$ cat src/rtl/reg_sequencer_pkg.sv
`default_nettype none
// ============================================================================
//  Module      : reg_sequencer_pkg
//  Description : Shared encodings for the register sequencer and the 4-bit
//                register it drives: register function codes, command opcodes,
//                sequencer state encoding and the register next-value rule.
//  Revision    : 1.0 - initial release
// ============================================================================
package reg_sequencer_pkg;

  // Function codes presented to the 4-bit register. Codes 101-111 are unused.
  typedef enum logic [2:0] {
    FUNC_CLEAR = 3'b000,
    FUNC_LOAD  = 3'b001,
    FUNC_HOLD  = 3'b010,
    FUNC_SL    = 3'b011,
    FUNC_SR    = 3'b100
  } func_e;

  // Requester command opcodes.
  typedef enum logic [1:0] {
    OP_CLEAR = 2'b00,
    OP_LOAD  = 2'b01,
    OP_SHL   = 2'b10,
    OP_SHR   = 2'b11
  } op_e;

  // Sequencer states.
  typedef enum logic [1:0] {
    ST_INIT = 2'b00,
    ST_IDLE = 2'b01,
    ST_RUN  = 2'b10,
    ST_DONE = 2'b11
  } state_e;

  // Value the register takes on an edge given the function and load data
  // presented during the preceding cycle.
  function automatic logic [3:0] next_reg_value(
    input func_e      f,
    input logic [3:0] cur,
    input logic [3:0] din
  );
    logic [3:0] nxt;
    nxt = cur;
    case (f)
      FUNC_CLEAR: nxt = 4'b0000;
      FUNC_LOAD:  nxt = din;
      FUNC_SL:    nxt = {cur[2:0], 1'b0};
      FUNC_SR:    nxt = {1'b0, cur[3:1]};
      default:    nxt = cur;
    endcase
    return nxt;
  endfunction

endpackage
`default_nettype wire

$ cat src/rtl/reg_sequencer.sv
`default_nettype none
// ============================================================================
//  Module      : reg_sequencer
//  Description : Sequences clear / load / shift commands onto a 4-bit
//                register's function and data inputs, and keeps a shadow copy
//                of the register contents.
//  Ports       : clk, rst_n (async, active-low)
//                cmd_valid/cmd_ready  - command handshake (accept in IDLE)
//                cmd_op/amt/data      - opcode, shift count, load value
//                func, reg_in         - register function code and load data
//                shadow               - register contents after the last edge
//                busy, done           - RUN indicator, one-cycle completion
//  Revision    : 1.0 - initial release
// ============================================================================
module reg_sequencer
  import reg_sequencer_pkg::*;
#(
  parameter int MAX_SHIFT = 4   // clamp for shift count; must be 0..7
) (
  input  logic       clk,
  input  logic       rst_n,
  input  logic       cmd_valid,
  output logic       cmd_ready,
  input  logic [1:0] cmd_op,
  input  logic [2:0] cmd_amt,
  input  logic [3:0] cmd_data,
  output logic [2:0] func,
  output logic [3:0] reg_in,
  output logic [3:0] shadow,
  output logic       busy,
  output logic       done
);

  localparam logic [2:0] MAX_CNT = 3'(MAX_SHIFT);

  state_e     state_q,  state_d;
  func_e      func_q,   func_d;
  logic [3:0] reg_in_q, reg_in_d;
  logic [3:0] shadow_q, shadow_d;
  logic [2:0] cnt_q,    cnt_d;
  logic       busy_q,   busy_d;
  logic       done_q,   done_d;

  logic [2:0] amt_clamped;
  logic [2:0] shift_cnt_init;

  assign amt_clamped    = (cmd_amt > MAX_CNT) ? MAX_CNT : cmd_amt;
  // cnt holds the number of RUN cycles remaining after the current one, so a
  // zero-length shift still gets its single HOLD cycle with cnt = 0.
  assign shift_cnt_init = (amt_clamped == 3'd0) ? 3'd0 : amt_clamped - 3'd1;

  assign cmd_ready = (state_q == ST_IDLE);

  always_comb begin
    state_d  = state_q;
    func_d   = func_q;
    reg_in_d = reg_in_q;
    cnt_d    = cnt_q;
    busy_d   = busy_q;
    done_d   = 1'b0;
    // Shadow tracks the register: it applies the function on the same edge.
    shadow_d = next_reg_value(func_q, shadow_q, reg_in_q);

    unique case (state_q)
      ST_INIT: begin
        state_d = ST_IDLE;
        func_d  = FUNC_HOLD;
      end
      ST_IDLE: begin
        func_d = FUNC_HOLD;
        if (cmd_valid) begin
          state_d = ST_RUN;
          busy_d  = 1'b1;
          cnt_d   = 3'd0;
          case (op_e'(cmd_op))
            OP_CLEAR: func_d = FUNC_CLEAR;
            OP_LOAD: begin
              func_d   = FUNC_LOAD;
              reg_in_d = cmd_data;
            end
            OP_SHL: begin
              func_d = (amt_clamped == 3'd0) ? FUNC_HOLD : FUNC_SL;
              cnt_d  = shift_cnt_init;
            end
            OP_SHR: begin
              func_d = (amt_clamped == 3'd0) ? FUNC_HOLD : FUNC_SR;
              cnt_d  = shift_cnt_init;
            end
          endcase
        end
      end
      ST_RUN: begin
        if (cnt_q == 3'd0) begin
          state_d = ST_DONE;
          func_d  = FUNC_HOLD;
          busy_d  = 1'b0;
          done_d  = 1'b1;
        end else begin
          cnt_d = cnt_q - 3'd1;
        end
      end
      ST_DONE: begin
        state_d = ST_IDLE;
        func_d  = FUNC_HOLD;
      end
    endcase
  end

  always_ff @(posedge clk or negedge rst_n) begin
    if (!rst_n) begin
      state_q  <= ST_INIT;
      func_q   <= FUNC_CLEAR;
      reg_in_q <= 4'b0000;
      shadow_q <= 4'b0000;
      cnt_q    <= 3'd0;
      busy_q   <= 1'b0;
      done_q   <= 1'b0;
    end else begin
      state_q  <= state_d;
      func_q   <= func_d;
      reg_in_q <= reg_in_d;
      shadow_q <= shadow_d;
      cnt_q    <= cnt_d;
      busy_q   <= busy_d;
      done_q   <= done_d;
    end
  end

  assign func   = func_q;
  assign reg_in = reg_in_q;
  assign shadow = shadow_q;
  assign busy   = busy_q;
  assign done   = done_q;

endmodule
`default_nettype wire

$ cat config.mk
export PLATFORM = ihp-sg13g2
export DESIGN_NAME = reg_sequencer
export DESIGN_NICKNAME = d
export VERILOG_FILES = /design/src/rtl/reg_sequencer_pkg.sv /design/src/rtl/reg_sequencer.sv
export SDC_FILE = /design/constraint.sdc
export NUM_CORES = 1
export LEC_CHECK = 0
export ABC_AREA = 1
export BUFFER_PORTS_ARGS = -buffer_cell sg13g2_buf_1
export CORE_UTILIZATION = 35
export DETAILED_ROUTE_END_ITERATION = 8
export REMOVE_ABC_BUFFERS = 1
export SKIP_LAST_GASP = 1
export SLEW_MARGIN = 20
export SYNTH_ARGS = -nofsm -noshare
export SYNTH_HDL_FRONTEND = slang
export SYNTH_SLANG_ARGS = --single-unit
$ cat constraint.sdc
create_clock -name clk -period 1.4 [get_ports clk]
set_input_delay 0.14 -clock clk [delete_from_list [all_inputs] [get_ports clk]]
set_output_delay 0.14 -clock clk [all_outputs]
set_load 0.005 [all_outputs]
### Word-level counts from Yosys, hierarchy flattened

Cells that the tools add are included.

| operators by class | value |
|---|---|
| shift operators | 0 |
| $add $sub $neg | 2 |
| eq/ne operators | 12 |
| multiplexer cells | 21 |
| bitwise logic cells | 0 |
| div/mod/pow operators | 0 |
| $mul | 0 |
| magnitude comparators | 1 |
| reductions and logical operators | 13 |

Operators by type and width:

| cell | count |
|---|---|
| $mux W3 | 8 |
| $pmux W4 S4 | 1 |
| $pmux W3 S4 | 1 |
| $logic_not A3 Y1 | 3 |
| $pmux W3 S3 | 1 |
| $reduce_and A3 Y1 | 3 |
| $eq A2 B2 Y1 const B | 4 |
| $ne A2 B2 Y1 const B | 3 |
| $pmux W2 S3 | 1 |
| $pmux W3 S2 | 1 |
| $sub A3 B1 Y3 const B | 2 |
| $mux W1 | 5 |
| $eq A2 B1 Y1 const B | 2 |
| $logic_not A2 Y1 | 2 |
| $mux W2 | 2 |
| $reduce_bool A4 Y1 | 1 |
| $reduce_or A2 Y1 | 2 |
| $eq A3 B1 Y1 const B | 1 |
| $eq A3 B2 Y1 const B | 1 |
| $eq A3 B3 Y1 const B | 1 |
| $gt A3 B3 Y1 const B | 1 |
| $pmux W1 S2 | 1 |
| $reduce_and A2 Y1 | 1 |
| $reduce_bool A2 Y1 | 1 |

| word-level totals | value |
|---|---|
| bits in read-only memories | 0 |
| bits in latches | 0 |
| memory bits (writable) | 0 |
| bits of input ports | 12 |
| output and inout port bits | 14 |
| word-level logic and storage cells | 56 |
| flip-flop bits (word level) | 18 |
| memories kept | 0 |

### Depth between registers and ports, before layout

Gate-level depths: netlist of run 1.

| logic depth | value |
|---|---|
| word-level depth | 7 |
| depth in mapped cells | 7 |
| gate-level depth less buffers | 7 |

### Worst setup path after synthesis of run 1

No wires, ideal clock.

| timing | value |
|---|---|
| path kind | register to register |
| from | reg state_q[0] |
| to | reg reg_in_q[0] (netlist: reg_in[0]) |
| cell stages (with the launch flop) | 7 |
| library setup time | 0.119 ns |
| arrival time | 0.627 ns |
| buffers on the path | 1 |
| data required time | 1.281 ns |
| slack | 0.654 ns |
| cells stage by stage | dfrbpq_1 -> nand3_1 -> buf_4 -> nor2_2 -> nand2_2 -> nand2_1 -> nand2_1 |

| on the way | value |
|---|---|
| cells in the longest elaborated chain, start to end | 2 |

RTL lines:

| what | RTL line | text |
|---|---|---|
| start: declaration | reg_sequencer.sv:36 | `state_e state_q, state_d;` |
| start signal: assignment | reg_sequencer.sv:119 | `state_q <= state_d;` |
| $eq A2 B1 Y1 | reg_sequencer.sv:64 | `unique case (state_q)` |
| $reduce_and A3 Y1 (no source line) | -- |  |
| end signal: assignment | reg_sequencer.sv:121 | `reg_in_q <= reg_in_d;` |
| end: declaration | reg_sequencer.sv:38 | `logic [3:0] reg_in_q, reg_in_d;` |

No other way between the ends.
A chain may end at the register's enable or synchronous reset.

### Final worst setup path of run 1

| timing | value |
|---|---|
| from | reg state_q[0] |
| to | reg reg_in_q[1] (netlist: reg_in[1]) |

Same word-level chain as after synthesis.

==> summary.txt, run 1 <==
Outcome
  • Status: finished, final reports clean

Logic synthesis
  • Register area share after synthesis: 0.530
  • Mapped Cells: 117
  • Largest area contributor in the netlist: dfrbpq_1
  • Yosys Warn Count: 1
  • Compound-cell area share of the yosys netlist: 0.0490
  • Synth Register Bits: 18
  • Fraction of the mapped netlist area in simple logic gates: 0.353
  • Mux cell area share after synthesis: 0
  • Syn Area/Cell: between 10 and 15 µm²
  • Post-synth cell types: 19
  • XOR/XNOR Fraction of Synth Area: 0.00872
  • Synth Cell Area: between 0.0015 and 0.002 mm²
  • Ranking of synthesized cells by area: dfrbpq_1 53%, nand2_1 19%, nand3_1 5.5%, nor2_1 5.2%, inv_1 3.9%
  • Top_reg_cell synth: dfrbpq_1
  • Area share of the largest cell type after synthesis: 0.530
  • Main combinational cell family by area after synthesis: simple AND/OR/NAND/NOR gates

Clocking
  • Sink Count: 18
  • Htree depth: 2
  • Worst-Skew Late Latency: 0.19 ns
  • Deepest clock path buffer count: 2
  • Cts hold-fix bufs: 0
  • Clk slew on worst S/H paths: about 0.060 ns
  • CTS Buf Count: 5
  • CTS Root Buffer Type: buf_2
  • CTS tree: built
  • Post-cts resize count: 0
  • Setup Fix Bufs, Post-CTS: 0

Floorplanning
  • Die Span Y: 104 µm
  • Core ar.: between 0.004 and 0.005 mm²
  • # IOs: 26
  • Initial core utilization: 0.377
  • Chip Width: roughly 100 µm
  • Tap Count: 0
  • FP Rows: 17
  • Die area: 0.0108 mm²

Drt
  • DRC Markers: 0
  • Mean routed wirelength per cell: 19.4 µm
  • Routed WL: about 2900 µm
  • Via count: 788
  • Drt first pass iters: 5
  • WL Metal4: about 23 µm
  • Metal2 WL: between 1500 and 2000 µm
  • Metal3 wire length: approximately 1100 µm
  • Initial DRC Count: 33
  • Antenna viol nets, final: 0
  • Drt via density: 5.25

Critical path
  • Reg2reg path depth: 5
  • Crit path capture type: register
  • R2r setup slk: 0.39 ns
  • Worst EP arrival: around 1.1 ns
  • Crit path to: reg_in[1]
  • Worst endpoint required time: 1.48 ns
  • Nature of the critical path startpoint: register
  • Crit path launch: state_q[0]
  • Critical Path Fanout Max: 7
  • FF-to-FF Start: state_q[0]
  • Worst r2r dst: reg_in[1]
  • CP Class: register to register

Power and ir drop
  • Cell Pwr Density: approximately 840 mW/mm²
  • Pwr Total: around 1.6 mW
  • Leakage: about 160 nW
  • Maximum VDD drop: 0.0108 V

Timing
  • Final period util: 0.724
  • Final Hold Viols: 0
  • Setup TNS: 0 ns
  • Setup-failing EPs final: 0
  • Final worst slack: around 0.39 ns
  • Hold WS: 0.114 ns
  • Max-fanout violation count: 0
  • Fmax: a little under 1000 MHz
  • Fin crit period: around 1.0 ns
  • Max-slew violation count: 0
  • RSZ-0062 raised after global routing: no
  • Actual slew at the worst max-slew pin: 0.276 ns
  • Max_slew headroom: 0.890
  • Clk_skew: approximately 0.0020 ns

Cells and area
  • Most frequent cells in the layout: 43 x nand2_1, 27 x buf_1, 18 x dfrbpq_1
  • Final Util: 0.431
  • Synthesis-to-layout area growth: 14.3%
  • Commonest non-fill, non-tap cell in the layout: nand2_1
  • Fraction of layout cells with a size suffix above 1: 0.0600
  • Cell Count, Final, Fillers Out: 150
  • NumNets Final: ~160
  • # diodes: 0
  • Final instance area: roughly 0.0019 mm²

GRT
  • Vias in the first global route: roughly 850
  • First-pass GRT wire length: 4950 µm
  • Grt total ovfl: 0
  • Total track usage: 0.0427
  • Largest net degree at the start of global routing: 9
  • Initial antenna violation count: 0

Place
  • Cells after DPL: about 140
  • Port bufs: 25
  • Gpl congestion: approximately 0.49
  • Pre-CTS setup slack: ~0.40 ns
  • Post-DP Area: between 0.0015 and 0.002 mm²
  • Dpl hpwl: roughly 2300 µm

Hold path
  • WHS Path Cells: 2
  • HP Class: input pin to register

Job
  • Max-Cap Viols: 0
## per-layer routing
metal | track usage | share of wire | vias up
Metal5 | 0 | 0 | -
Metal2 | 0.118 | 0.60 | 332
Metal1 | - | - | 444
Metal3 | 0.0602 | 0.39 | 12
Metal4 | 0 | 0.0079 | 0
## critical path: stages (launching register included)
cell and delay, ns:
dfrbpq_1 0.22, nand3_1 0.27, nor2_2 0.20, nand2_2 0.12
nand2_1 0.05, nand2_1 0.04
## final cells by class
cell class	instances	area, µm²
fill	299	2510
sequential	18	882
multi-input combinational	84	684
timing repair buffer	27	196
inverter	14	83.5
clock buffer	5	45.4
clock inverter	2	10.9
## sequential cells by signal, summed over array words and instances, names as in the netlist
register	flops
busy	1
cnt_q	3
done	1
func	3
reg_in	4
shadow	4
state_q	2
## where the power goes
| part | internal (mW) | switching [mW] | total (mW) |
|---|---|---|---|
| Combinational | 0.158 | 0.210 | 0.367 |
| Sequential | 0.938 | 0.0964 | 1.03 |
| Clock | 0.0752 | 0.111 | 0.186 |
## worst min path at each step
stage	from	end	slack [ns]
4_1_cts	cmd_valid	cnt_q[2]	0.10
5_1_grt	cmd_data[3]	reg_in[3]	0.09
2_1_floorplan	cmd_valid	cnt_q[2]	0.23
6_report	cmd_valid	cnt_q[2]	0.11
3_3_place_gp	cnt_q[2]	cnt_q[2]	0.28
3_5_place_dp	reg_in[0]	reg_in[0]	0.29
## synth_stat cells (2+ instances only)
cell / count
a21oi_1: 3
a22oi_1: 2
dfrbpq_1: 18
inv_1: 12
nand2_1: 43
nand2b_1: 3
nand3_1: 10
nor2_1: 12
nor2b_1: 2
nor3_1: 2
o21ai_1: 2
## kinds of logic after synthesis
family	after synthesis
XOR/XNOR	1
AO/OA/AOI/OAI	8
AND/OR/NAND/NOR	75
flip-flops	18
buffers and inverters	15
Note: power is estimated with default switching activity, not from simulation.
==> run 2, diff against run 1 <==
==> constraint.sdc (replaced) <==
create_clock -name clk -period 0.9 [get_ports clk]
set_input_delay 0.09 -clock clk [delete_from_list [all_inputs] [get_ports clk]]
set_output_delay 0.09 -clock clk [all_outputs]
set_load 0.005 [all_outputs]
==> run 2 against run 1 <==
Net effect:
- wire length grew 4.3%
- sequential share of layout area down 1.2 points
- worst setup slack worse by 0.33 ns
- largest cell class unchanged
- core utilization is 1.1 points higher
- critical path type unchanged
- hold slack lost 0.047 ns
- clock power is 60% higher
- via count up 4.7%
==> summary.txt, run 2 (synthesized netlist as in run 1, its figures left out) <==
Outcome
  • Status: finished, final reports clean

Cells and area
  • NumNets Final: 163 (+0.62%)
  • Synthesis-to-layout area growth: 17.2%
  • Most frequent cells in the layout: 41 x nand2_1, 25 x buf_1, 18 x dfrbpq_1
  • Commonest non-fill, non-tap cell in the layout: nand2_1
  • Final instance area: 0.00195 mm² (+2.6%)
  • Fill count: 289 (-3.3%)
  • # diodes: 0 (unchanged)
  • Fraction of layout cells with a size suffix above 1: 0.0927 (+0.0327)
  • Cell Count, Final, Fillers Out: 151 (+0.67%)

Hold path
  • Hold Crit Start: cmd_data[2]
  • WHS Path Cells: 3 (+1)
  • Hold Crit Endpoint: reg_in[2]
  • HP Class: input pin to register

Timing
  • Final period util: 0.935 (+0.211)
  • Max-fanout violation count: 0 (unchanged)
  • Setup-failing EPs final: 0 (unchanged)
  • Clk_skew: 0.0158 ns (+0.0138 ns)
  • RSZ-0062 raised after global routing: yes
  • Fin crit period: 0.841 ns (-0.173 ns)
  • Actual slew at the worst max-slew pin: 0.251 ns (-0.0244 ns)
  • Setup TNS: 0 ns (unchanged)
  • Hold WS: 0.0670 ns (-0.0469 ns)
  • Max-slew violation count: 0 (unchanged)
  • Fmax: 1190 MHz (+21%)
  • Max_slew headroom: 0.900 (+0.00973)
  • Final worst slack: 0.0588 ns (-0.327 ns)
  • Final Hold Viols: 0 (unchanged)

Floorplanning
  • # IOs: 26 (unchanged)
  • FP Rows: 17 (unchanged)
  • Die area: 0.0108 mm² (unchanged)
  • Core ar.: 0.00441 mm² (unchanged)
  • Initial core utilization: 0.377 (unchanged)
  • Tap Count: 0 (unchanged)
  • Die Span Y: 104 µm (unchanged)
  • Chip Width: 104 µm (unchanged)

GRT
  • Vias in the first global route: 821 (-3.9%)
  • Total track usage: 0.0429 (+0.000194)
  • Grt total ovfl: 0 (unchanged)
  • Largest net degree at the start of global routing: 9 (unchanged)
  • Initial antenna violation count: 0 (unchanged)
  • First-pass GRT wire length: 4970 µm (+0.44%)

Critical path
  • Worst endpoint required time: 0.97 ns (-0.51 ns)
  • Worst r2r dst: cnt_q[1]
  • CP Class: register to register
  • Crit path capture type: register
  • Worst EP arrival: 0.91 ns (-0.18 ns)
  • FF-to-FF Start: state_q[1]
  • Critical Path Fanout Max: 4 (-3)
  • Nature of the critical path startpoint: register
  • R2r setup slk: 0.06 ns (-0.33 ns)
  • Reg2reg path depth: 6 (+1)

Drt
  • WL Metal4: 65 µm (+180%)
  • Drt first pass iters: 4 (-1)
  • Drt via density: 5.46 (+4.0%)
  • Antenna viol nets, final: 0 (unchanged)
  • DRC Markers: 0 (unchanged)
  • Via count: 825 (+4.7%)
  • Metal2 WL: 1760 µm (+0.97%)
  • Routed WL: 3030 µm (+4.3%)
  • Initial DRC Count: 32 (-3.0%)
  • Metal3 wire length: 1200 µm (+5.8%)
  • Mean routed wirelength per cell: 20.1 µm (+3.6%)

Place
  • Cells after DPL: 144 (+0.70%)
  • Gpl congestion: 0.494 (+1.0%)
  • Port bufs: 25 (unchanged)
  • Post-DP Area: 0.00189 mm² (+2.2%)
  • Dpl hpwl: 2500 µm (+6.7%)
  • Pre-CTS setup slack: 0.0728 ns (-0.327 ns)

Job
  • Max-Cap Viols: 0 (unchanged)

Clocking
  • Worst-Skew Late Latency: 0.20 ns (about the same)
  • Htree depth: 2 (unchanged)
  • Clk slew on worst S/H paths: 0.07 ns (about the same)
  • CTS tree: built
  • Setup Fix Bufs, Post-CTS: 0 (unchanged)
  • Deepest clock path buffer count: 2 (unchanged)
  • Sink Count: 18 (unchanged)
  • CTS Root Buffer Type: buf_2
  • CTS Buf Count: 5 (unchanged)
  • Post-cts resize count: 0 (unchanged)
  • Cts hold-fix bufs: 0 (unchanged)

Power and ir drop
  • Cell Pwr Density: 1290 mW/mm² (+54%)
  • Leakage: 159 nW (+0.92%)
  • Maximum VDD drop: 0.00813 V (-25%)
run 2: cell count changes in the layout (fill, tap and decap cells not counted), sizes merged:
cell	delta
buf	+1
run 2: critical path: stages (launching register included):
cell,delay (ns)
dfrbpq_1,0.24
nand2_2,0.09
inv_1,0.09
nand2_1,0.11
nand2_1,0.09
nand2_1,0.07
nand2_1,0.03
run 2: worst max-delay path by stage:
stage          startpoint        end  slack, ns  cells after the start
3_3_place_gp   state_q[1]   cnt_q[1]       0.08                      6
3_5_place_dp   state_q[1]   cnt_q[0]       0.07                      6
4_1_cts        state_q[1]   cnt_q[1]       0.03                      6
2_1_floorplan  state_q[0]  reg_in[0]       0.06                      5
5_1_grt        state_q[1]   cnt_q[1]      -0.02                      6
6_report       state_q[1]   cnt_q[1]       0.06                      6
run 2: stage by stage:
stage               power (mW)  utilization
CTS                       2.52        0.440
floorplan                 1.96            -
finish                    2.51        0.442
detailed placement        2.23        0.427
global placement          2.22        0.427
global route              2.67        0.442
run 2: area by class of cell:
| cell class | count | area, µm² | area share |
|---|---|---|---|
| inverters | 14 | 83.5 | 0.0428 |
| multi-input cells | 84 | 691 | 0.354 |
| flip-flops and latches | 18 | 882 | 0.452 |
| clock inverters | 2 | 10.9 | 0.00558 |
| clock buffers | 5 | 45.4 | 0.0233 |
| repair buffers | 28 | 238 | 0.122 |
run 2: where the power goes:
group	total (mW)	internal, mW	switching (mW)
Sequential	1.61	1.46	0.154
Clock	0.298	0.117	0.180
Combinational	0.598	0.262	0.336
run 2: layer usage:
metal / vias to the layer above / track usage / share of wire
Metal1: 448 / - / -
Metal5: - / 0 / 0
Metal3: 21 / 0.0596 / 0.40
Metal4: 0 / 0 / 0.021
Metal2: 356 / 0.120 / 0.58
